The PDK used here is ASAP7 with modified .lib files: the timing, capacitance and power values were changed, while the .lef, .gds and wire RC files are unchanged. All results below are for the modified .lib, and differ from what the original PDK gives.

`config.mk`:
```
export PLATFORM = asap7
export DESIGN_NAME = keypad_digit_entry_flat
export DESIGN_NICKNAME = d
export VERILOG_FILES = /design/src/rtl/keypad_digit_entry_if.sv /design/src/rtl/keypad_digit_entry.sv /design/src/flat_wrapper.sv
export SDC_FILE = /design/constraint.sdc
export NUM_CORES = 1
export LEC_CHECK = 0
export BUFFER_PORTS_ARGS = -buffer_cell BUFx2_ASAP7_75t_R
export CORE_MARGIN = 1
export CORE_UTILIZATION = 30
export CORNER = TC
export CTS_BUF_LIST = BUFx4_ASAP7_75t_R BUFx8_ASAP7_75t_R
export CTS_CLUSTER_DIAMETER = 15
export DETAILED_ROUTE_END_ITERATION = 8
export GPL_TIMING_DRIVEN = 0
export HOLD_SLACK_MARGIN = 12.0
export PLACE_DENSITY = 0.59
export SYNTH_ARGS = -nofsm -noshare
export SYNTH_HDL_FRONTEND = slang
export SYNTH_SLANG_ARGS = --single-unit
export TC_NLDM_LIB_FILES = /design/modified/asap7sc7p5t_AO_RVT_TT_nldm_211120.lib /design/modified/asap7sc7p5t_INVBUF_RVT_TT_nldm_220122.lib /design/modified/asap7sc7p5t_OA_RVT_TT_nldm_211120.lib /design/modified/asap7sc7p5t_SIMPLE_RVT_TT_nldm_211120.lib /design/modified/asap7sc7p5t_SEQ_RVT_TT_nldm_220123.lib
```
`constraint.sdc`:
```
# times in ps, capacitances in fF
create_clock -name clock -period 290 [get_ports clock]
set_input_delay 58 -clock clock [delete_from_list [all_inputs] [get_ports clock]]
set_output_delay 58 -clock clock [all_outputs]
set_load 10 [all_outputs]
```
`src/rtl/keypad_digit_entry_if.sv`:
```
// Keypad entry bus: raw key lines and controls in, BCD strobe and entry register out.
// key_valid and error are single-cycle strobes with no back-pressure: the consumer takes bcd on the cycle key_valid is high; digits, digit_count and full are levels.
interface keypad_digit_entry_if #(
    parameter int NUM_KEYS   = 10,
    parameter int NUM_DIGITS = 4
);
    logic [NUM_KEYS-1:0]               keyboard;
    logic                              enablen;
    logic                              clear;
    logic [3:0]                        bcd;
    logic                              key_valid;
    logic                              error;
    logic [4*NUM_DIGITS-1:0]           digits;
    logic [$clog2(NUM_DIGITS+1)-1:0]   digit_count;
    logic                              full;

    modport master (
        output keyboard, enablen, clear,
        input  bcd, key_valid, error, digits, digit_count, full
    );

    modport slave (
        input  keyboard, enablen, clear,
        output bcd, key_valid, error, digits, digit_count, full
    );
endinterface

```
`src/rtl/keypad_digit_entry.sv`:
```
// Debounced one-hot keypad encoder: accepts each press once, strobes its BCD code
// and shifts accepted digits into an N-digit entry register.
module keypad_digit_entry #(
    parameter int NUM_KEYS        = 10,
    parameter int DEBOUNCE_CYCLES = 4,
    parameter int NUM_DIGITS      = 4
) (
    input  logic                   clock,
    input  logic                   reset,
    keypad_digit_entry_if.slave    kp,
    output logic [1:0]             state_dbg
);
    localparam int CNT_W = $clog2(DEBOUNCE_CYCLES + 1);
    localparam int DC_W  = $clog2(NUM_DIGITS + 1);
    localparam int DW    = 4 * NUM_DIGITS;
    localparam logic [CNT_W-1:0] CNT_LAST = CNT_W'(DEBOUNCE_CYCLES - 1);
    localparam logic [DC_W-1:0]  DC_MAX   = DC_W'(NUM_DIGITS);

    typedef enum logic [1:0] {
        IDLE      = 2'd0,
        DEB_PRESS = 2'd1,
        HOLD      = 2'd2,
        DEB_REL   = 2'd3
    } state_t;

    state_t               state_q, state_d;
    logic [NUM_KEYS-1:0]  ks;
    logic [NUM_KEYS-1:0]  key_q, key_d;
    logic [3:0]           idx_q, idx_d, ks_idx;
    logic [CNT_W-1:0]     cnt_q, cnt_d;
    logic                 err_armed_q, err_armed_d;
    logic                 ks_any, ks_multi;
    logic                 accept, err_fire;

    logic [3:0]           bcd_q;
    logic                 key_valid_q, error_q, full_q;
    logic [DW-1:0]        digits_q, digits_d, idx_ext;
    logic [DC_W-1:0]      count_q, count_d;

    always_comb begin
        ks_any   = |ks;
        ks_multi = |(ks & (ks - NUM_KEYS'(1)));
        ks_idx   = '0;
        for (int i = 0; i < NUM_KEYS; i++) begin
            if (ks[i]) ks_idx = 4'(i);
        end
    end

    // err_armed drops once an error has fired, so a held multi-key pattern
    // reports once; any other sample or state re-arms it.
    always_comb begin
        state_d     = state_q;
        cnt_d       = cnt_q;
        key_d       = key_q;
        idx_d       = idx_q;
        err_armed_d = 1'b1;
        accept      = 1'b0;
        err_fire    = 1'b0;
        case (state_q)
            IDLE: begin
                if (ks_multi) begin
                    err_fire    = err_armed_q;
                    err_armed_d = 1'b0;
                end else if (ks_any && !kp.enablen) begin
                    key_d   = ks;
                    idx_d   = ks_idx;
                    cnt_d   = '0;
                    state_d = DEB_PRESS;
                end
            end
            DEB_PRESS: begin
                if (ks != key_q || kp.enablen) begin
                    state_d = IDLE;
                end else if (cnt_q == CNT_LAST) begin
                    accept  = 1'b1;
                    state_d = HOLD;
                end else begin
                    cnt_d = cnt_q + CNT_W'(1);
                end
            end
            HOLD: begin
                if (!ks_any) begin
                    cnt_d   = '0;
                    state_d = DEB_REL;
                end
            end
            DEB_REL: begin
                if (ks_any) begin
                    state_d = HOLD;
                end else if (cnt_q == CNT_LAST) begin
                    state_d = IDLE;
                end else begin
                    cnt_d = cnt_q + CNT_W'(1);
                end
            end
            default: state_d = IDLE;
        endcase
    end

    // Clear empties the register first, so a simultaneous accept lands alone.
    always_comb begin
        idx_ext      = '0;
        idx_ext[3:0] = idx_q;
        digits_d     = digits_q;
        count_d      = count_q;
        if (kp.clear) begin
            digits_d = '0;
            count_d  = '0;
            if (accept) begin
                digits_d = idx_ext;
                count_d  = DC_W'(1);
            end
        end else if (accept && count_q != DC_MAX) begin
            digits_d = (digits_q << 4) | idx_ext;
            count_d  = count_q + DC_W'(1);
        end
    end

    always_ff @(posedge clock) begin
        if (reset) begin
            state_q     <= IDLE;
            cnt_q       <= '0;
            ks          <= '0;
            key_q       <= '0;
            idx_q       <= '0;
            err_armed_q <= 1'b1;
            bcd_q       <= '0;
            key_valid_q <= 1'b0;
            error_q     <= 1'b0;
            digits_q    <= '0;
            count_q     <= '0;
            full_q      <= 1'b0;
        end else begin
            state_q     <= state_d;
            cnt_q       <= cnt_d;
            ks          <= kp.keyboard;
            key_q       <= key_d;
            idx_q       <= idx_d;
            err_armed_q <= err_armed_d;
            key_valid_q <= accept;
            error_q     <= err_fire;
            if (accept) bcd_q <= idx_q;
            digits_q    <= digits_d;
            count_q     <= count_d;
            full_q      <= (count_d == DC_MAX);
        end
    end

    assign kp.bcd         = bcd_q;
    assign kp.key_valid   = key_valid_q;
    assign kp.error       = error_q;
    assign kp.digits      = digits_q;
    assign kp.digit_count = count_q;
    assign kp.full        = full_q;
    assign state_dbg      = state_q;
endmodule

```
`src/flat_wrapper.sv`:
```
// flat-port wrapper written by rule: the top's interface ports become plain ports
module keypad_digit_entry_flat 
#(
    parameter int NUM_KEYS        = 10,
    parameter int DEBOUNCE_CYCLES = 4,
    parameter int NUM_DIGITS      = 4
)
  (clock, reset, state_dbg, kp_keyboard, kp_enablen, kp_clear, kp_bcd, kp_key_valid, kp_error, kp_digits, kp_digit_count, kp_full);
  keypad_digit_entry_if #(.NUM_KEYS(NUM_KEYS), .NUM_DIGITS(NUM_DIGITS)) kp_i ();
  input  logic clock;
  input  logic reset;
  output logic [1:0] state_dbg;
  input wire logic [$bits(kp_i.keyboard)-1:0] kp_keyboard;
  input wire logic [$bits(kp_i.enablen)-1:0] kp_enablen;
  input wire logic [$bits(kp_i.clear)-1:0] kp_clear;
  output wire logic [$bits(kp_i.bcd)-1:0] kp_bcd;
  output wire logic [$bits(kp_i.key_valid)-1:0] kp_key_valid;
  output wire logic [$bits(kp_i.error)-1:0] kp_error;
  output wire logic [$bits(kp_i.digits)-1:0] kp_digits;
  output wire logic [$bits(kp_i.digit_count)-1:0] kp_digit_count;
  output wire logic [$bits(kp_i.full)-1:0] kp_full;
  assign kp_i.keyboard = kp_keyboard;
  assign kp_i.enablen = kp_enablen;
  assign kp_i.clear = kp_clear;
  assign kp_bcd = kp_i.bcd;
  assign kp_key_valid = kp_i.key_valid;
  assign kp_error = kp_i.error;
  assign kp_digits = kp_i.digits;
  assign kp_digit_count = kp_i.digit_count;
  assign kp_full = kp_i.full;
  keypad_digit_entry #(.NUM_KEYS(NUM_KEYS), .DEBOUNCE_CYCLES(DEBOUNCE_CYCLES), .NUM_DIGITS(NUM_DIGITS)) u_core (.clock(clock), .reset(reset), .kp(kp_i), .state_dbg(state_dbg));
endmodule
```
`asap7_excerpts/config.mk`:
```
# Some lines of asap7/config.mk
# The design's config.mk overrides what is set with ?=.
export DONT_USE_CELLS          = *x1p*_ASAP7* *xp*_ASAP7*
export DONT_USE_CELLS          += SDF* ICG*
export PLACE_DENSITY ?= 0.60
export MIN_ROUTING_LAYER       ?= M2
export MIN_CLK_ROUTING_LAYER   ?= M4
export MAX_ROUTING_LAYER       ?= M7
```
`asap7_excerpts/tech.lef`:
```
# Some lines of asap7/lef/asap7_tech_1x_201209.lef
LAYER M2
  TYPE ROUTING ;
  DIRECTION HORIZONTAL ;
  WIDTH 0.018 ;
  PITCH 0.045 0.036 ;
END M2
LAYER M3
  TYPE ROUTING ;
  DIRECTION VERTICAL ;
  PITCH 0.036 ;
  WIDTH 0.018 ;
END M3
LAYER M4
  TYPE ROUTING ;
  DIRECTION HORIZONTAL ;
  PITCH 0.048 ;
  WIDTH 0.024 ;
END M4
LAYER M5
  TYPE ROUTING ;
  DIRECTION VERTICAL ;
  PITCH 0.048 ;
  WIDTH 0.024 ;
END M5
LAYER M6
  TYPE ROUTING ;
  DIRECTION HORIZONTAL ;
  PITCH 0.064 ;
  WIDTH 0.032 ;
END M6
LAYER M7
  TYPE ROUTING ;
  DIRECTION VERTICAL ;
  PITCH 0.064 ;
  WIDTH 0.032 ;
  TYPE ROUTING ;
  DIRECTION VERTICAL ;
END M7
# Some lines of asap7/lef/asap7sc7p5t_28_R_1x_220121a.lef
SITE asap7sc7p5t
  CLASS CORE ;
  SIZE 0.054 BY 0.270 ;
END asap7sc7p5t
```
`asap7_excerpts/setRC.tcl`:
```
# Some lines of asap7/setRC.tcl
# Resistance in kohm and capacitance in fF, per um of wire. Final timing uses extracted values instead.
set_layer_rc -layer M2 -resistance 4.62311E-02 -capacitance 1.84542E-01
set_layer_rc -layer M3 -resistance 3.63251E-02 -capacitance 1.53955E-01
set_layer_rc -layer M4 -resistance 2.03083E-02 -capacitance 1.89434E-01
set_layer_rc -layer M5 -resistance 1.93005E-02 -capacitance 1.71593E-01
set_layer_rc -layer M6 -resistance 1.18619E-02 -capacitance 1.76146E-01
set_layer_rc -layer M7 -resistance 1.25311E-02 -capacitance 1.47030E-01
set_wire_rc -signal -resistance 3.23151E-02 -capacitance 1.73323E-01
set_wire_rc -clock -resistance 5.13971E-02 -capacitance 1.44549E-01
```
`asap7_excerpts/modified/cells.lib`:
```
/* Modified .lib (not the original ASAP7 values) */
/* An excerpt, not the whole library; the values are the modified ones that the flow read. It holds,
   for a selection of cell families, the type with the most instances after synthesis of the first
   run. Some cells of the worst setup path after layout of the first run are included. Delay tables
   are given for some arcs of that path, cut to the rows and columns near its slews and loads. Of an
   arc's conditions, only those that set its delay on the path are kept. Further tables are
   examples, with their first few index points only. Units and nominal conditions, the same in each
   file, are given once. Other cells, attributes and tables are omitted. */
/* /design/modified/asap7sc7p5t_AO_RVT_TT_nldm_211120.lib (modified) */
library (asap7sc7p5t_AO_RVT_TT_nldm_211120) {
  delay_model : table_lookup;
  capacitive_load_unit (1,ff);
  leakage_power_unit : "1pW";
  time_unit : "1ps";
  voltage_unit : "1V";
  input_threshold_pct_fall : 50;
  input_threshold_pct_rise : 50;
  nom_voltage : 0.7;
  output_threshold_pct_fall : 50;
  output_threshold_pct_rise : 50;
  slew_lower_threshold_pct_fall : 10;
  slew_lower_threshold_pct_rise : 10;
  slew_upper_threshold_pct_fall : 90;
  slew_upper_threshold_pct_rise : 90;
  lu_table_template (delay_template_7x7_x1) {
    variable_1 : input_net_transition;
    variable_2 : total_output_net_capacitance;
  }
  cell (AO21x1_ASAP7_75t_R) {
    area : 0.08748;
    leakage_power () {
      value : 82.5064;
    }
    pin (Y) {
      direction : output;
      function : "(A1 * A2) + (B)";
    }
    pin (A1) {
      direction : input;
      capacitance : 0.572706;
    }
    pin (A2) {
      direction : input;
      capacitance : 0.587121;
    }
    pin (B) {
      direction : input;
      capacitance : 0.587859;
    }
  }
  cell (AO32x1_ASAP7_75t_R) {
    area : 0.11664;
    pin (Y) {
      direction : output;
      function : "(A1 * A2 * A3) + (B1 * B2)";
      timing () {
        related_pin : "A3";
        timing_sense : positive_unate;
        timing_type : combinational;
        when : "(A1 * A2 * B1 * !B2)";
        cell_rise (delay_template_7x7_x1) {
          index_1 ("20, 40");
          index_2 ("0.72, 1.44, 2.88");
          values ( \
            "18.5748, 21.2787, 25.9575", \
            "20.7351, 23.4678, 28.1968" \
          );
        }
      }
    }
    pin (A1) {
      direction : input;
      capacitance : 0.517471;
    }
    pin (A2) {
      direction : input;
      capacitance : 0.429378;
    }
    pin (A3) {
      direction : input;
      capacitance : 0.479287;
    }
    pin (B1) {
      direction : input;
      capacitance : 0.456343;
    }
    pin (B2) {
      direction : input;
      capacitance : 0.413167;
    }
  }
}
/* /design/modified/asap7sc7p5t_INVBUF_RVT_TT_nldm_220122.lib (modified) */
library (asap7sc7p5t_INVBUF_RVT_TT_nldm_211120) {
  lu_table_template (delay_template_7x7_x1) {
    variable_1 : input_net_transition;
    variable_2 : total_output_net_capacitance;
  }
  cell (BUFx12f_ASAP7_75t_R) {
    area : 0.26244;
    pin (Y) {
      direction : output;
      function : "A";
      timing () {
        related_pin : "A";
        timing_sense : positive_unate;
        timing_type : combinational;
        cell_rise (delay_template_7x7_x1) {
          index_1 ("5, 10, 20, 40");
          index_2 ("5.76, 11.52");
          values ( \
            "11.5415, 13.5092", \
            "12.8904, 14.8557", \
            "15.3474, 17.3034", \
            "19.0471, 21.0538" \
          );
        }
      }
    }
    pin (A) {
      direction : input;
      capacitance : 2.15545;
    }
  }
  cell (BUFx2_ASAP7_75t_R) {
    area : 0.0729;
    leakage_power () {
      value : 90.0412;
    }
    pin (Y) {
      direction : output;
      function : "A";
    }
    pin (A) {
      direction : input;
      capacitance : 0.491537;
    }
  }
  cell (INVx1_ASAP7_75t_R) {
    area : 0.04374;
    leakage_power () {
      value : 29.1605;
    }
    pin (Y) {
      direction : output;
      function : "!A";
      timing () {
        related_pin : "A";
        timing_sense : negative_unate;
        timing_type : combinational;
        cell_rise (delay_template_7x7_x1) {
          index_1 ("5, 10, 20");
          index_2 ("0.72, 1.44, 2.88");
          values ( \
            "4.14429, 5.90475, 9.3453", \
            "5.21962, 6.96954, 10.3877", \
            "6.95592, 9.16116, 12.6988" \
          );
        }
      }
    }
    pin (A) {
      direction : input;
      capacitance : 0.502142;
    }
  }
}
/* /design/modified/asap7sc7p5t_OA_RVT_TT_nldm_211120.lib (modified) */
library (asap7sc7p5t_OA_RVT_TT_nldm_211120) {
  lu_table_template (delay_template_7x7_x1) {
    variable_1 : input_net_transition;
    variable_2 : total_output_net_capacitance;
  }
  power_lut_template (power_template_7x7_x1) {
    variable_1 : input_transition_time;
    variable_2 : total_output_net_capacitance;
  }
  cell (OA211x2_ASAP7_75t_R) {
    area : 0.11664;
    leakage_power () {
      value : 144.186;
    }
    pin (Y) {
      direction : output;
      function : "(A1 * B * C) + (A2 * B * C)";
      internal_power () {
        related_pin : "C";
        when : "(!A1 * A2 * B)";
        rise_power (power_template_7x7_x1) {
          index_1 ("5, 10, 20");
          index_2 ("1.44, 2.88, 5.76");
          values ( \
            "0.209819, 0.216711, 0.225516", \
            "0.207621, 0.214668, 0.224079", \
            "0.206056, 0.212563, 0.221407" \
          );
        }
      }
    }
    pin (A1) {
      direction : input;
      capacitance : 0.400235;
    }
    pin (A2) {
      direction : input;
      capacitance : 0.423865;
    }
    pin (B) {
      direction : input;
      capacitance : 0.322926;
    }
    pin (C) {
      direction : input;
      capacitance : 0.331652;
    }
  }
  cell (OA21x2_ASAP7_75t_R) {
    area : 0.10206;
    pin (Y) {
      direction : output;
      function : "(A1 * B) + (A2 * B)";
      timing () {
        related_pin : "A2";
        timing_sense : positive_unate;
        timing_type : combinational;
        cell_rise (delay_template_7x7_x1) {
          index_1 ("10, 20");
          index_2 ("1.44, 2.88");
          values ( \
            "13.8341, 16.1486", \
            "15.8013, 18.137" \
          );
        }
      }
    }
    pin (A1) {
      direction : input;
      capacitance : 0.454841;
    }
    pin (A2) {
      direction : input;
      capacitance : 0.479611;
    }
    pin (B) {
      direction : input;
      capacitance : 0.469576;
    }
  }
}
/* /design/modified/asap7sc7p5t_SIMPLE_RVT_TT_nldm_211120.lib (modified) */
library (asap7sc7p5t_SIMPLE_RVT_TT_nldm_211120) {
  lu_table_template (delay_template_7x7_x1) {
    variable_1 : input_net_transition;
    variable_2 : total_output_net_capacitance;
  }
  power_lut_template (power_template_7x7_x1) {
    variable_1 : input_transition_time;
    variable_2 : total_output_net_capacitance;
  }
  cell (AND2x2_ASAP7_75t_R) {
    area : 0.08748;
    leakage_power () {
      value : 95.863;
    }
    pin (Y) {
      direction : output;
      function : "(A * B)";
      internal_power () {
        related_pin : "B";
        rise_power (power_template_7x7_x1) {
          index_1 ("5, 10");
          index_2 ("1.44, 2.88, 5.76");
          values ( \
            "0.192607, 0.201326, 0.210255", \
            "0.188887, 0.197511, 0.206644" \
          );
        }
      }
    }
    pin (A) {
      direction : input;
      capacitance : 0.536492;
    }
    pin (B) {
      direction : input;
      capacitance : 0.584217;
    }
  }
  cell (AND4x1_ASAP7_75t_R) {
    area : 0.10206;
    pin (Y) {
      direction : output;
      function : "(A * B * C * D)";
      timing () {
        related_pin : "A";
        timing_sense : positive_unate;
        timing_type : combinational;
        cell_rise (delay_template_7x7_x1) {
          index_1 ("20, 40");
          index_2 ("0.72, 1.44, 2.88");
          values ( \
            "25.9458, 29.5003, 35.5013", \
            "30.3971, 34.0057, 40.0112" \
          );
        }
      }
      timing () {
        related_pin : "C";
        timing_sense : positive_unate;
        timing_type : combinational;
        cell_rise (delay_template_7x7_x1) {
          index_1 ("10, 20, 40");
          index_2 ("0.72, 1.44");
          values ( \
            "25.9281, 29.4964", \
            "27.4967, 31.0628", \
            "30.3709, 33.9704" \
          );
        }
      }
      timing () {
        related_pin : "D";
        timing_sense : positive_unate;
        timing_type : combinational;
        cell_rise (delay_template_7x7_x1) {
          index_1 ("5, 10");
          index_2 ("1.44, 2.88");
          values ( \
            "29.0241, 35.0324", \
            "29.8049, 35.8086" \
          );
        }
      }
    }
    pin (A) {
      direction : input;
      capacitance : 0.660028;
    }
    pin (B) {
      direction : input;
      capacitance : 0.613298;
    }
    pin (C) {
      direction : input;
      capacitance : 0.609727;
    }
    pin (D) {
      direction : input;
      capacitance : 0.630235;
    }
  }
  cell (MAJx2_ASAP7_75t_R) {
    area : 0.13122;
    leakage_power () {
      value : 182.876;
    }
    pin (Y) {
      direction : output;
      function : "(A * B) + (A * C) + (B * C)";
      timing () {
        related_pin : "A";
        timing_sense : positive_unate;
        timing_type : combinational;
        cell_rise (delay_template_7x7_x1) {
          index_1 ("5, 10");
          index_2 ("1.44, 2.88, 5.76");
          values ( \
            "12.2116, 14.3786, 18.0578", \
            "13.0429, 15.2055, 18.8846" \
          );
        }
      }
    }
    pin (A) {
      direction : input;
      capacitance : 0.567737;
    }
    pin (B) {
      direction : input;
      capacitance : 1.07132;
    }
    pin (C) {
      direction : input;
      capacitance : 0.91106;
    }
  }
  cell (NAND2x1_ASAP7_75t_R) {
    area : 0.08748;
    leakage_power () {
      value : 83.9367;
    }
    pin (Y) {
      direction : output;
      function : "(!A) + (!B)";
      timing () {
        related_pin : "A";
        timing_sense : negative_unate;
        timing_type : combinational;
        cell_rise (delay_template_7x7_x1) {
          index_1 ("5, 10");
          index_2 ("0.72, 1.44");
          values ( \
            "6.95266, 8.93867", \
            "8.10197, 10.1532" \
          );
        }
      }
    }
    pin (A) {
      direction : input;
      capacitance : 1.00999;
    }
    pin (B) {
      direction : input;
      capacitance : 1.01014;
    }
  }
  cell (NOR2x1_ASAP7_75t_R) {
    area : 0.08748;
    leakage_power () {
      value : 65.6502;
    }
    pin (Y) {
      direction : output;
      function : "(!A * !B)";
      timing () {
        related_pin : "A";
        timing_sense : negative_unate;
        timing_type : combinational;
        cell_rise (delay_template_7x7_x1) {
          index_1 ("5, 10");
          index_2 ("0.72, 1.44, 2.88");
          values ( \
            "8.73638, 11.3774, 16.5801", \
            "10.1517, 12.8136, 18.0434" \
          );
        }
      }
    }
    pin (A) {
      direction : input;
      capacitance : 1.06144;
    }
    pin (B) {
      direction : input;
      capacitance : 1.07821;
    }
  }
  cell (OR3x1_ASAP7_75t_R) {
    area : 0.08748;
    leakage_power () {
      value : 69.1505;
    }
    pin (Y) {
      direction : output;
      function : "(A) + (B) + (C)";
      timing () {
        related_pin : "A";
        timing_sense : positive_unate;
        timing_type : combinational;
        cell_rise (delay_template_7x7_x1) {
          index_1 ("5, 10, 20");
          index_2 ("0.72, 1.44, 2.88");
          values ( \
            "8.7811, 10.8009, 14.6393", \
            "9.88706, 11.903, 15.7475", \
            "11.7846, 13.8054, 17.6541" \
          );
        }
      }
    }
    pin (A) {
      direction : input;
      capacitance : 0.455462;
    }
    pin (B) {
      direction : input;
      capacitance : 0.425858;
    }
    pin (C) {
      direction : input;
      capacitance : 0.426078;
    }
  }
  cell (XOR2x2_ASAP7_75t_R) {
    area : 0.16038;
    leakage_power () {
      value : 119.647;
    }
    pin (Y) {
      direction : output;
      function : "(A * !B) + (!A * B)";
      timing () {
        related_pin : "A";
        timing_sense : positive_unate;
        timing_type : combinational;
        when : "!B";
        cell_rise (delay_template_7x7_x1) {
          index_1 ("5, 10");
          index_2 ("1.44, 2.88");
          values ( \
            "15.6782, 18.3371", \
            "16.4992, 19.1563" \
          );
        }
      }
    }
    pin (A) {
      direction : input;
      capacitance : 0.994504;
    }
    pin (B) {
      direction : input;
      capacitance : 1.04979;
    }
  }
}
/* /design/modified/asap7sc7p5t_SEQ_RVT_TT_nldm_220123.lib (modified) */
library (asap7sc7p5t_SEQ_RVT_TT_nldm_220123) {
  lu_table_template (delay_template_7x7) {
    variable_1 : input_net_transition;
    variable_2 : total_output_net_capacitance;
  }
  power_lut_template (passive_power_template_7x1) {
    variable_1 : input_transition_time;
  }
  cell (DFFHQNx1_ASAP7_75t_R) {
    area : 0.2916;
    leakage_power () {
      value : 151.626;
    }
    pin (QN) {
      direction : output;
      function : "IQN";
      timing () {
        related_pin : "CLK";
        timing_sense : non_unate;
        timing_type : rising_edge;
        cell_rise (delay_template_7x7) {
          index_1 ("10, 20, 40");
          index_2 ("0.72, 1.44");
          values ( \
            "30.139, 33.1636", \
            "32.1592, 35.1846", \
            "35.5076, 38.5345" \
          );
        }
      }
    }
    pin (CLK) {
      direction : input;
      capacitance : 0.422515;
      internal_power () {
        when : "(!D * !QN)";
        fall_power (passive_power_template_7x1) {
          index_1 ("5, 10, 20");
          values ( \
            "0.602529, 0.598925, 0.592731" \
          );
        }
      }
    }
    pin (D) {
      direction : input;
      capacitance : 0.497352;
    }
    ff (IQN,IQNN) {
      clocked_on : "CLK";
      next_state : "!D";
    }
  }
}
```
Results with the modified .lib:
### Use of the excerpt's cells after synthesis of the first run

Instances and area
* DFFHQNx1: number 56, total area 16.330 µm²
* INVx1: number 47, total area 2.056 µm²
* AND2x2: number 32, total area 2.799 µm²
* NAND2x1: number 22, total area 1.925 µm²
* BUFx2: number 22, total area 1.604 µm²
* OA211x2: number 18, total area 2.100 µm²
* XOR2x2: number 10, total area 1.604 µm²
* NOR2x1: number 10, total area 0.875 µm²
* OA21x2: number 9, total area 0.919 µm²
* OR3x1: number 7, total area 0.612 µm²
* AND4x1: number 5, total area 0.510 µm²
* AO21x1: number 4, total area 0.350 µm²
* MAJx2: number 2, total area 0.262 µm²
* BUFx12f: number 1, total area 0.262 µm²
* AO32x1: number 1, total area 0.117 µm²
* types not in the excerpt (14): number 62, total area 7.859 µm²
* total: number 308, total area 40.182 µm²

### Slew, load and delay along the final worst setup path of the first run

Extracted parasitics: loads include the wires, and delays are computed at the effective capacitance, not at the whole load.

* path kind: register to register
* clock arrival at the launching flip-flop: 44.0 ps

Arcs
* DFFHQNx1: arc CLK -> QN, edge in and out rise -> rise, input wire delay 0.0 ps, slew at the input 22.1 ps, load capacitance 1.13 fF, arc delay 34.2 ps
* BUFx6f: arc A -> Y, edge in and out rise -> rise, input wire delay 0.1 ps, slew at the input 13.4 ps, load capacitance 5.18 fF, arc delay 14.5 ps
* AND4x1: arc D -> Y, edge in and out rise -> rise, input wire delay 0.8 ps, slew at the input 9.9 ps, load capacitance 2.85 fF, arc delay 35.5 ps
* AO32x1: arc A3 -> Y, edge in and out rise -> rise, input wire delay 0.4 ps, slew at the input 28.8 ps, load capacitance 0.74 fF, arc delay 19.6 ps
* AO21x1: arc A1 -> Y, edge in and out rise -> rise, input wire delay 0.1 ps, slew at the input 10.2 ps, load capacitance 4.55 fF, arc delay 24.1 ps
* AND4x1: arc A -> Y, edge in and out rise -> rise, input wire delay 0.5 ps, slew at the input 32.8 ps, load capacitance 1.21 fF, arc delay 31.2 ps
* BUFx6f: arc A -> Y, edge in and out rise -> rise, input wire delay 0.1 ps, slew at the input 16.4 ps, load capacitance 8.92 fF, arc delay 16.7 ps
* BUFx12f: arc A -> Y, edge in and out rise -> rise, input wire delay 1.4 ps, slew at the input 15.1 ps, load capacitance 9.55 fF, arc delay 14.9 ps
* AND4x1: arc C -> Y, edge in and out rise -> rise, input wire delay 1.4 ps, slew at the input 11.0 ps, load capacitance 0.64 fF, arc delay 25.6 ps
* OA21x2: arc A2 -> Y, edge in and out rise -> rise, input wire delay 0.1 ps, slew at the input 11.9 ps, load capacitance 0.55 fF, arc delay 12.8 ps

* arrival: 278.0 ps
* required time: 326.1 ps
* path slack: 48.1 ps

Results with the modified .lib:
==> metrics.txt, run 1 <==
Startpoint Class register; hold_sp u_core.err_armed_q$_SDFF_PP1_; Resized cells post-CTS 0; Starting DRT DRC Count 29; number of filler cells placed in the layout around 630; post-route ant nets 0; max incr delay on CP roughly 36 ps; mapped cell area 40.18 sq um; fin crit share a little over four fifths; Fin. Hold Viols 0; sw frac 23.34%; CP Class reg -> reg; crit-path cells BUFx6f, AND4x1, AO32x1, AO21x1, AND4x1, BUFx6f, BUFx12f, AND4x1, OA21x2; final instance area 46.26 sq um; Tot GR Track Use 4.802%; Multi-input gate area about 19 sq um; Root Driver BUFx4; post-CTS setup buffers 0; Leak 30.25 nW; Peak VDD IR about 3.7 mV; nets 368; vias per cell between 5 and 6; Horiz. Die Dim roughly 14 um; Cell Area, Placed approximately 45 sq um; clock slew at reported path FFs around 23 ps; Yosys reg bits 56; Comb pwr share 17.0%; H-tree levels 2; Die Span Y approximately 14 um; Slew Viols, Final 0; slowest stage cell on the critical path AND4x1; pin slew with the least headroom to its limit 49.60 ps; First-pass DRT Iterations 3; power share of the sequential group 55.4%; Synth Instances approximately 310; Top Ports 42; core footprint roughly 130 sq um; slew margin rel. a little over four fifths; HP Class reg -> reg; post-DR wirelength/cell around 1.6 um; NetSw 107.4 uW; Mean Syn Cell Area approximately 0.13 sq um; sequential share of the synthesized area between 40% and 50%; clock share of power 27.6%; final worst path period need 241.9 ps; Worst Hold End u_core.kp.error$_SDFF_PP0_; syn_nets around 320; Hold Crit Depth 1; run status completed; Starting Density roughly 30%; most frequent CP cell AND4x1; worst skew pair latency between 40 and 50 ps; Longest Clk Path Bufs 2; Crit path arrival time between 200 and 300 ps; Layout Skew 3.668 ps; unique cell type count in the Yosys netlist 29; number of cells on the worst reg-to-reg path 9; worst r2r src u_core.ks[3]$_SDFF_PP0_; first-pass GRT wire length 1.116 mm; vias in the first global route ~2400; critical path data required time about 330 ps; worst setup margin between 40 and 50 ps; Port Buffers 39; Post-DP HPWL 522.7 um; CTS sink cnt 56; pin count of the biggest net entering global routing 19; Die ar. about 180 sq um; grt total ovfl 0; pre-CTS setup slack about 56 ps; Layout area overhead 15.13%; fraction of layout instances using a drive strength above 1 roughly 44%; Residual DRC 0; CTS Hold Bufs 0; total CTS buffers 5; sequential cell area roughly 16 sq um; routed vias roughly 2600; Crit Path Max Fanout 10; RSZ-0062 raised after global routing no; Max-cap violations 0; GP Congestion 0.5126; Setup TNS Final 0 ps; # setup viols final 0; CP Capture Type register; flop-to-flop setup slack approximately 48 ps; FP Rows between 40 and 50; final WL approximately 700 um; Fmax between 4000 and 5000 MHz; RR Endpoint u_core.idx_q[1]$_SDFFE_PP0P_; Power Internal ~350 uW; ant diodes 0; CTS tree built; yosys warns 1; PD cells a little under 10000 nW/um^2
## worst max-delay path: cells and delay by family (launching register included)
family,cells,cell delay [ps]
flip-flops,1,34
buffers and inverters,3,46
AND/OR/NAND/NOR,3,92
AO/OA/AOI/OAI,3,57
## cell usage after synthesis, drive strengths merged
| cell | instances | area (sq um) |
|---|---|---|
| AOI21 | 2 | 0.2333 |
| XOR2 | 10 | 1.604 |
| AO21 | 4 | 0.3499 |
| OR4 | 6 | 0.6124 |
| AO22 | 1 | 0.1312 |
| OAI22 | 16 | 2.333 |
| DFFHQN | 56 | 16.33 |
| OA21 | 9 | 0.9185 |
| OA211 | 18 | 2.100 |
| AND4 | 5 | 0.5103 |
| BUF | 34 | 3.062 |
| OAI21 | 1 | 0.1166 |
| AND2 | 32 | 2.799 |
| NAND2 | 22 | 1.925 |
| NAND3 | 2 | 0.3208 |
| AOI211 | 3 | 0.5249 |
| OA31 | 2 | 0.4374 |
| AO32 | 1 | 0.1166 |
| NOR2 | 10 | 0.8748 |
| AO31 | 2 | 0.4666 |
| AND3 | 15 | 1.327 |
| INV | 47 | 2.056 |
| MAJ | 2 | 0.2624 |
| NOR3 | 1 | 0.1604 |
| OR3 | 7 | 0.6124 |
## layout make-up
| class | count | share of cell area, % |
|---|---|---|
| flip-flops and latches | 56 | 35.30 |
| inverters | 47 | 4.444 |
| clock inverters | 3 | 0.5988 |
| multi-input cells | 171 | 40.50 |
| clock buffers | 5 | 1.103 |
| plain buffers | 34 | 6.618 |
| repair buffers | 39 | 6.146 |
| well taps | 84 | 5.295 |
## per-stage QoR
step                hold WS [ps]  total power [mW]  util (%)  instances
finish                     28.98            0.4600     35.47        439
global route               27.00            0.4739     35.47        439
CTS                        28.50            0.4646     35.47        439
detailed placement         31.81            0.3434     34.86        431
global placement           32.19            0.3430     34.86        431
floorplan                  31.44            0.3324         -        308
## worst max-delay path by stage
stage | endpoint | cells past startpoint | startpoint
detailed placement | u_core.idx_q[1]$_SDFFE_PP0P_ | 9 | u_core.ks[3]$_SDFF_PP0_
floorplan | u_core.kp.digit_count[1]$_SDFF_PP0_ | 7 | u_core.state_dbg[0]$_SDFFE_PP0P_
global route | u_core.idx_q[1]$_SDFFE_PP0P_ | 9 | u_core.ks[3]$_SDFF_PP0_
finish | u_core.idx_q[1]$_SDFFE_PP0P_ | 9 | u_core.ks[3]$_SDFF_PP0_
CTS | u_core.idx_q[1]$_SDFFE_PP0P_ | 9 | u_core.ks[3]$_SDFF_PP0_
global placement | u_core.idx_q[1]$_SDFFE_PP0P_ | 9 | u_core.ks[3]$_SDFF_PP0_
## power groups by stage
stage          sequential (mW)  clock, mW  combinational [mW]
6_report                 0.255      0.127              0.0780
3_3_place_gp             0.265          0              0.0779
4_1_cts                  0.255      0.131              0.0786
5_1_grt                  0.255      0.137              0.0812
2_1_floorplan            0.264          0              0.0681
3_5_place_dp             0.265          0              0.0784
## placed cells by master, fill, tap and decap left out
master | synthesis | final
BUFx12f | 1 | 1
AND3x2 | 1 | 1
DFFHQNx1 | 56 | 56
AO32x1 | 1 | 1
NOR3x1 | 1 | 1
AND3x1 | 14 | 14
OAI21x1 | 1 | 1
BUFx2 | 22 | 61
OR4x1 | 6 | 6
AO21x1 | 4 | 4
OAI22x1 | 16 | 16
BUFx4 | 0 | 5
OA211x2 | 18 | 18
INVx1 | 47 | 47
AND2x2 | 32 | 32
NAND3x1 | 2 | 2
AOI21x1 | 2 | 2
NOR2x1 | 10 | 10
INVx4 | 0 | 2
AO22x1 | 1 | 1
OA31x2 | 2 | 2
INVx5 | 0 | 1
NAND2x1 | 22 | 22
MAJx2 | 2 | 2
OR3x1 | 7 | 7
OA21x2 | 9 | 9
AND4x1 | 5 | 5
XOR2x2 | 10 | 10
AO31x2 | 2 | 2
BUFx3 | 7 | 7
BUFx6f | 4 | 4
AOI211x1 | 3 | 3
## metal layers
layer  wire length (um)  vias up  global-route usage, %
M3                  305       94                  8.588
M2                  319     1360                  11.77
M6                    0        0                      0
M4                   45       29                  1.824
M1                    -     1086                      -
M5                   22        0                  1.401
M7                    0        -                      0
## sequential cells by signal (all words and copies together) (netlist names)
name and count:
u_core.ks 10, u_core.kp.bcd 4, u_core.state_dbg 2, u_core.cnt_q 3, u_core.kp.full 1, u_core.idx_q 4
u_core.kp.error 1, u_core.kp.digits 16, u_core.kp.key_valid 1, u_core.err_armed_q 1, u_core.kp.digit_count 3, u_core.key_q 10
## kinds of logic after synthesis
kind of cell / count (synthesis) / synth area share, %
xor gates and xnor gates: 10 / 3.991
AOI/OAI and AO/OA: 59 / 19.23
adders and majority gates: 2 / 0.6531
DFF: 56 / 40.64
and+or+nand+nor: 100 / 22.75
buffers and inverters: 81 / 12.74
Power figures use the tool's default switching activity.
==> run 2: changes to the inputs <==
--- a/config.mk
+++ b/config.mk
@@ -5,6 +5,7 @@
 export SDC_FILE = /design/constraint.sdc
 export NUM_CORES = 1
 export LEC_CHECK = 0
+export ABC_AREA = 1
 export BUFFER_PORTS_ARGS = -buffer_cell BUFx2_ASAP7_75t_R
 export CORE_MARGIN = 1
 export CORE_UTILIZATION = 30
@@ -14,7 +15,7 @@
 export DETAILED_ROUTE_END_ITERATION = 8
 export GPL_TIMING_DRIVEN = 0
 export HOLD_SLACK_MARGIN = 12.0
-export PLACE_DENSITY = 0.59
+export PLACE_DENSITY = 0.6
 export SYNTH_ARGS = -nofsm -noshare
 export SYNTH_HDL_FRONTEND = slang
 export SYNTH_SLANG_ARGS = --single-unit
==> constraint.sdc (replaced) <==
# times in ps, capacitances in fF
create_clock -name clock -period 190 [get_ports clock]
set_input_delay 38 -clock clock [delete_from_list [all_inputs] [get_ports clock]]
set_output_delay 38 -clock clock [all_outputs]
set_load 10 [all_outputs]
Results with the modified .lib:
==> run 2 against run 1 <==
Against the previous run: utilization rose by 2.0 points; sequential cell count did not move; clock skew fell by 0.16 ps; sequential share of layout area fell by 4.7 points; sequential power rose by 67%; combinational power rose to 4.6 times the previous value; the flow now finishes with violations (negative setup slack); area after synthesis rose by 8.2%; via count rose by 8.4%; critical path type unchanged; synthesized cell count rose by 13%; clock power rose by 53%; total power rose by 110%; setup slack got worse by 55 ps.
==> metrics.txt, run 2 <==
run status finished, violations left; failing checks negative setup slack; Starting Density 30.54%; Slew Viols, Final 0; Die Span Y between 10 and 15 um; Final Power ~980 uW; yosys warns 1; WL M3 between 300 and 400 um; worst skew pair latency roughly 45 ps; FP Rows between 40 and 50; syn_nets roughly 360; Layout Skew around 3.5 ps; leading area contributor after synthesis DFFHQNx1; sequential share of the synthesized area between 30% and 40%; slew margin rel. 84.11%; Root Driver BUFx4; PD cells roughly 18000 nW/um^2; most frequent cells in the layout INVx1, BUFx2, DFFHQNx1; CTS tree built; cell with the most instances after synthesis INVx1; fraction of layout instances using a drive strength above 1 a little over a third; First-pass DRT Iterations 3; total CTS buffers 5; CP Class reg -> reg; fin util a little under two fifths; hold slack about 14 ps; flop-to-flop setup slack -6 ps; first-pass GRT wire length 1.192 mm; CTS sink cnt 56; final worst path period need slightly below 200 ps; critical path data required time between 200 and 250 ps; Max-cap violations 0; Mean Syn Cell Area around 0.13 sq um; Port Buffers 40; Starting DRT DRC Count 70; fin crit share 103.4%; crit-path cells BUFx6f, INVx1, OR3x1, AOI21x1, NAND2x1, OR2x2, OR3x1, BUFx6f, BUFx12f, AOI21x1, OA21x2; HP Class in -> reg; WL M2 between 300 and 400 um; Post-synth top cells INVx1, DFFHQNx1, NAND2x1, AOI21x1, OA21x2; worst setup margin -6.488 ps; slowest stage cell on the critical path DFFHQNx2; Synth Instances 347; max incr delay on CP just over 40 ps; Top Ports 42; Horiz. Die Dim around 14 um; grt total ovfl 0; CP delay by family, top simple AND/OR/NAND/NOR gates; routed vias between 2000 and 3000; DR WL M4 approximately 60 um; Leak ~36 nW; unique cell type count in the Yosys netlist 31; clock slew at reported path FFs between 20 and 25 ps; CP Capture Type register; most common cell after layout, fill and taps aside INVx1; Crit Path Max Fanout 5; mapped cell area approximately 43 sq um; ys flop type DFFHQNx1; final instance area 53.41 sq um; nets 443; max FFs per register 16; Longest Clk Path Bufs 2; # setup viols final 13; final WL approximately 740 um; Fin. Hold Viols 0; RSZ-0062 raised after global routing yes; Startpoint Class register; Fmax around 5100 MHz; Die ar. just under 200 sq um; Tot GR Track Use under 10%; Post-DP HPWL ~570 um; post-DR wirelength/cell roughly 1.4 um; Peak VDD IR just over 4 mV; post-route ant nets 0; Synth top area share 37.55%; Yosys reg bits 56; vias per cell 5.376; asr flop ratio synth 0%; Crit path arrival time about 230 ps; Residual DRC 0; Area contributors post-synth DFFHQNx1, AOI21x1, NAND2x1; pin slew with the least headroom to its limit 50.85 ps; core footprint roughly 140 sq um; pin count of the biggest net entering global routing 19; number of filler cells placed in the layout 688; GP Congestion 0.5240; H-tree levels 2; ant diodes 0; vias in the first global route ~2600; Buf+Inv Stages, Crit Path 4; Layout area overhead 22.80%; Cell Area, Placed around 49 sq um
==> run 2: cell count changes after synthesis, sizes merged, moves of 9 or more <==
| cell | previous run | this run |
|---|---|---|
| AND3 | 15 | 0 |
| AND2 | 32 | 0 |
| OAI21 | 1 | 11 |
| XNOR2 | 0 | 9 |
| OA211 | 18 | 2 |
| BUF | 34 | 16 |
| NAND2 | 22 | 58 |
| OR3 | 7 | 16 |
| AOI21 | 2 | 37 |
| OAI22 | 16 | 1 |
| XOR2 | 10 | 1 |
| INV | 47 | 80 |
| OA21 | 9 | 18 |
==> run 2: path summary, 6_finish.rpt <==
kind	startpoint	to	depth (start not counted)
worst max-delay path	u_core.ks[4]$_SDFF_PP0_	u_core.key_q[1]$_SDFFE_PP0P_	11
worst min-delay path	reset	u_core.kp.digit_count[1]$_SDFF_PP0_	3
worst max register to register	u_core.ks[4]$_SDFF_PP0_	u_core.key_q[1]$_SDFFE_PP0P_	11
worst min register to register	u_core.err_armed_q$_SDFF_PP1_	u_core.kp.error$_SDFF_PP0_	1
==> run 2: final cells by class <==
type                    instances  area (sq um)  area share [%]
well taps                      88         2.566           4.805
repair buffers                 76         6.488           12.15
clock inverters                 3        0.2770          0.5187
clock buffers                   5        0.5103          0.9555
plain buffers                  15         2.187           4.095
inverters                      80         3.601           6.743
multi-input cells             195         21.43           40.13
flip-flops and latches         56         16.34           30.60
==> run 2: report_power, final <==
| group | leakage (nW) | internal, mW | switching (mW) |
|---|---|---|---|
| logic | 26.9 | 0.191 | 0.166 |
| clock network | 0.583 | 0.0865 | 0.108 |
| registers | 8.21 | 0.406 | 0.0200 |
| total | 35.7 | 0.684 | 0.294 |
==> run 2: routing by layer <==
layer | GRT usage [%] | part of all wire [%] | up-vias
M1 | - | - | 1222
M2 | 10.65 | 41 | 1445
M3 | 9.045 | 48 | 100
M4 | 1.841 | 8.1 | 18
M5 | 1.246 | 2.0 | 0
M6 | 0 | 0 | 0
M7 | 0 | 0 | -
==> run 2: stage by stage <==
stage	TNS, ps	instances	setup slack, ps
floorplan	0	347	9.297
global placement	-39.02	475	-4.198
detailed placement	-67.18	475	-5.964
CTS	-60.70	495	-5.135
global route	-213.5	518	-10.09
finish	-53.79	518	-6.488
==> run 2: cell families after synthesis <==
logic type | count (synthesis) | synth area share, %
simple gates | 107 | 25.21
buf+inv | 96 | 13.31
compound gates | 77 | 19.68
flops | 56 | 37.55
xor+xnor | 10 | 3.956
fa+ha+maj | 1 | 0.3017
==> run 2: what timing repair did <==
action | CTS | global route
hold buffers | 10 | 0
cloned | 0 | 3
pin swaps | 12 | 28
endpoints found under the setup margin | 21 | 26
endpoints found under the hold margin | 10 | 0
setup buffers | 2 | 21
resized for setup | 1 | 12
==> run 2: worst reg2reg max path, stage delays in order, from the launching register on <==
cell and delay (ps):
DFFHQNx2 40, BUFx6f 15, INVx1 7, OR3x1 21, AOI21x1 10, NAND2x1 5, OR2x2 16, OR3x1 21
BUFx6f 16, BUFx12f 14, AOI21x1 8, OA21x2 13
==> run 3: changes to the inputs <==
--- a/config.mk
+++ b/config.mk
@@ -6,16 +6,16 @@
 export NUM_CORES = 1
 export LEC_CHECK = 0
 export ABC_AREA = 1
-export BUFFER_PORTS_ARGS = -buffer_cell BUFx2_ASAP7_75t_R
+export BUFFER_PORTS_ARGS = -buffer_cell BUFx4_ASAP7_75t_R
 export CORE_MARGIN = 1
-export CORE_UTILIZATION = 30
+export CORE_UTILIZATION = 54
 export CORNER = TC
 export CTS_BUF_LIST = BUFx4_ASAP7_75t_R BUFx8_ASAP7_75t_R
 export CTS_CLUSTER_DIAMETER = 15
 export DETAILED_ROUTE_END_ITERATION = 8
 export GPL_TIMING_DRIVEN = 0
 export HOLD_SLACK_MARGIN = 12.0
-export PLACE_DENSITY = 0.6
+export PLACE_DENSITY = 0.89
 export SYNTH_ARGS = -nofsm -noshare
 export SYNTH_HDL_FRONTEND = slang
 export SYNTH_SLANG_ARGS = --single-unit
==> constraint.sdc (replaced) <==
# times in ps, capacitances in fF
create_clock -name clock -period 169 [get_ports clock]
set_input_delay 33.8 -clock clock [delete_from_list [all_inputs] [get_ports clock]]
set_output_delay 33.8 -clock clock [all_outputs]
set_load 10 [all_outputs]
Results with the modified .lib:
==> run 3 against run 2 <==
Against the previous run: the run still ends with negative setup slack unresolved; total power grew 10%; first-iteration DRC count shrank 44%; sequential share of layout area down 0.73 points; global-route usage grew 3.3 points; critical path type unchanged.
==> metrics.txt, run 3 (same netlist as run 2, synthesis figures left out) <==
Horiz. Die Dim 10.97 um; FP Rows 32; RSZ-0062 raised after global routing yes; first-pass GRT wire length 1.281 mm; final instance area ~55 sq um; GP Congestion between 0.5 and 0.6; Layout Skew 4.412 ps; Longest Clk Path Bufs 2; Cell Area, Placed between 40 and 50 sq um; worst skew pair latency roughly 45 ps; Starting Density a little under three fifths; Peak VDD IR between 6 and 7 mV; CP Class reg -> reg; Startpoint Class register; slowest stage cell on the critical path DFFHQNx1; clock slew at reported path FFs 24 ps; most common cell after layout, fill and taps aside INVx1; Placed Cells roughly 450; crit-path cells NAND2x2, OR3x1, OAI21x1, NAND3x1, OR2x2, OR3x1, BUFx6f, BUFx12f, AOI21x1, OA21x2; pin count of the biggest net entering global routing 18; fraction of layout instances using a drive strength above 1 38.14%; grt total ovfl 0; final WL 763 um; pre-CTS setup slack -25.07 ps; Crit Path Max Fanout 5; Leak approximately 40 nW; Die ar. between 100 and 150 sq um; most frequent CP cell OR3x1; fin cells 494; sw frac between 30% and 40%; power share of the sequential group 44.7%; Post-DP HPWL around 530 um; vias per cell a little under 6; Starting DRT DRC Count 39; Fin. Hold Viols 0; worst setup margin -23.65 ps; Crit path arrival time roughly 230 ps; Root Driver BUFx4; Residual DRC 0; pin slew with the least headroom to its limit 49.77 ps; NetSw between 300 and 400 uW; core footprint just under 80 sq um; most frequent cells in the layout INVx1, DFFHQNx1, BUFx4; post-route ant nets 0; post-DR wirelength/cell approximately 1.5 um; Die Span Y 10.97 um; H-tree levels 2; CTS sink cnt 56; failing checks negative setup slack; Top Ports 42; CP delay by family, top simple AND/OR/NAND/NOR gates; # setup viols final 44; PD cells 19670 nW/um^2; Max-cap violations 0; ant diodes 0; fin util between 70% and 80%; CTS tree built; Comb pwr share 35.6%; HP Class in -> reg; nets ~440; First-pass DRT Iterations 4; critical path data required time approximately 200 ps; run status finished, violations left; fin crit share 114.0%; Tot GR Track Use approximately 8%; max FFs per register 16; Buf+Inv Stages, Crit Path 2; hold slack 12.99 ps; final worst path period need a little under 200 ps; clock share of power roughly a fifth; routed vias 2920; Slew Viols, Final 0; CP Capture Type register; total CTS buffers 5; Fmax 5191 MHz; Power Internal 746.0 uW; vias in the first global route approximately 3000; Port Buffers 40; Layout area overhead 25.81%; slew margin rel. 84.45%; max incr delay on CP 45 ps
[run 3: cell types whose count changed in the layout (fill, tap and decap cells not counted), moves of 5 or more]
cell     before  now
BUFx2        57   15
BUFx3        21   15
BUFx4         5   45
BUFx6f        6   14
INVx1        76   70
INVx2         2    7
NAND2x1      45   38
NAND2x2      13   20
[run 3: layout make-up]
| class | instances | area (sq um) |
|---|---|---|
| plain buffers | 14 | 2.333 |
| clock buffers | 5 | 0.5103 |
| clock inverters | 3 | 0.2479 |
| fillers | 351 | 22.26 |
| inverters | 80 | 3.718 |
| multi-input cells | 195 | 21.84 |
| flip-flops and latches | 56 | 16.34 |
| well taps | 64 | 1.866 |
| repair buffers | 77 | 7.859 |
[run 3: worst paths after layout]
kind                                  from  cells past startpoint  slack [ps]                                end
max                u_core.ks[5]$_SDFF_PP0_                     10         -24       u_core.key_q[9]$_SDFFE_PP0P_
min                               kp_clear                      3          13  u_core.kp.digits[15]$_SDFFE_PP0P_
max reg2reg        u_core.ks[5]$_SDFF_PP0_                     10         -24       u_core.key_q[9]$_SDFFE_PP0P_
min reg2reg  u_core.err_armed_q$_SDFF_PP1_                      1          31         u_core.kp.error$_SDFF_PP0_
[run 3: power groups by stage]
stage / Clock [mW] / Combinational, mW / Sequential, mW
after CTS: 0.213 / 0.376 / 0.481
after global placement: 0 / 0.336 / 0.498
after floorplan: 0 / 0.289 / 0.497
after detailed placement: 0 / 0.339 / 0.499
final: 0.211 / 0.383 / 0.481
after global routing: 0.223 / 0.396 / 0.483
[run 3: stage by stage]
step / TNS [ps] / total power [mW]
finish: -611.9 / 1.076
global route: -848.6 / 1.102
CTS: -604.2 / 1.070
detailed placement: -648.8 / 0.8382
global placement: -603.3 / 0.8345
floorplan: -240.4 / 0.7853
[run 3: routing by layer]
| metal | vias to the layer above | wire, um | global-route usage (%) |
|---|---|---|---|
| M5 | 0 | 22 | 2.023 |
| M6 | 0 | 0 | 0 |
| M2 | 1531 | 271 | 15.85 |
| M7 | - | 0 | 0 |
| M4 | 25 | 52 | 2.015 |
| M3 | 142 | 417 | 18.26 |
| M1 | 1222 | - | - |
[run 3: tightest hold or removal path: cells and delay by family]
kind	cells	cell delay, ps
and+or+nand+nor	1	11
buffers and inverters	1	17
AOI/OAI and AO/OA	1	6
[run 3: timing repair]
action / in CTS / in global routing
cloned: 2 / 0
hold buffers: 11 / 0
setup buffers: 22 / 5
hold endpoints to repair: 12 / 0
pin swaps: 22 / 17
resized for setup: 30 / 11
endpoints found under the setup margin: 40 / 45
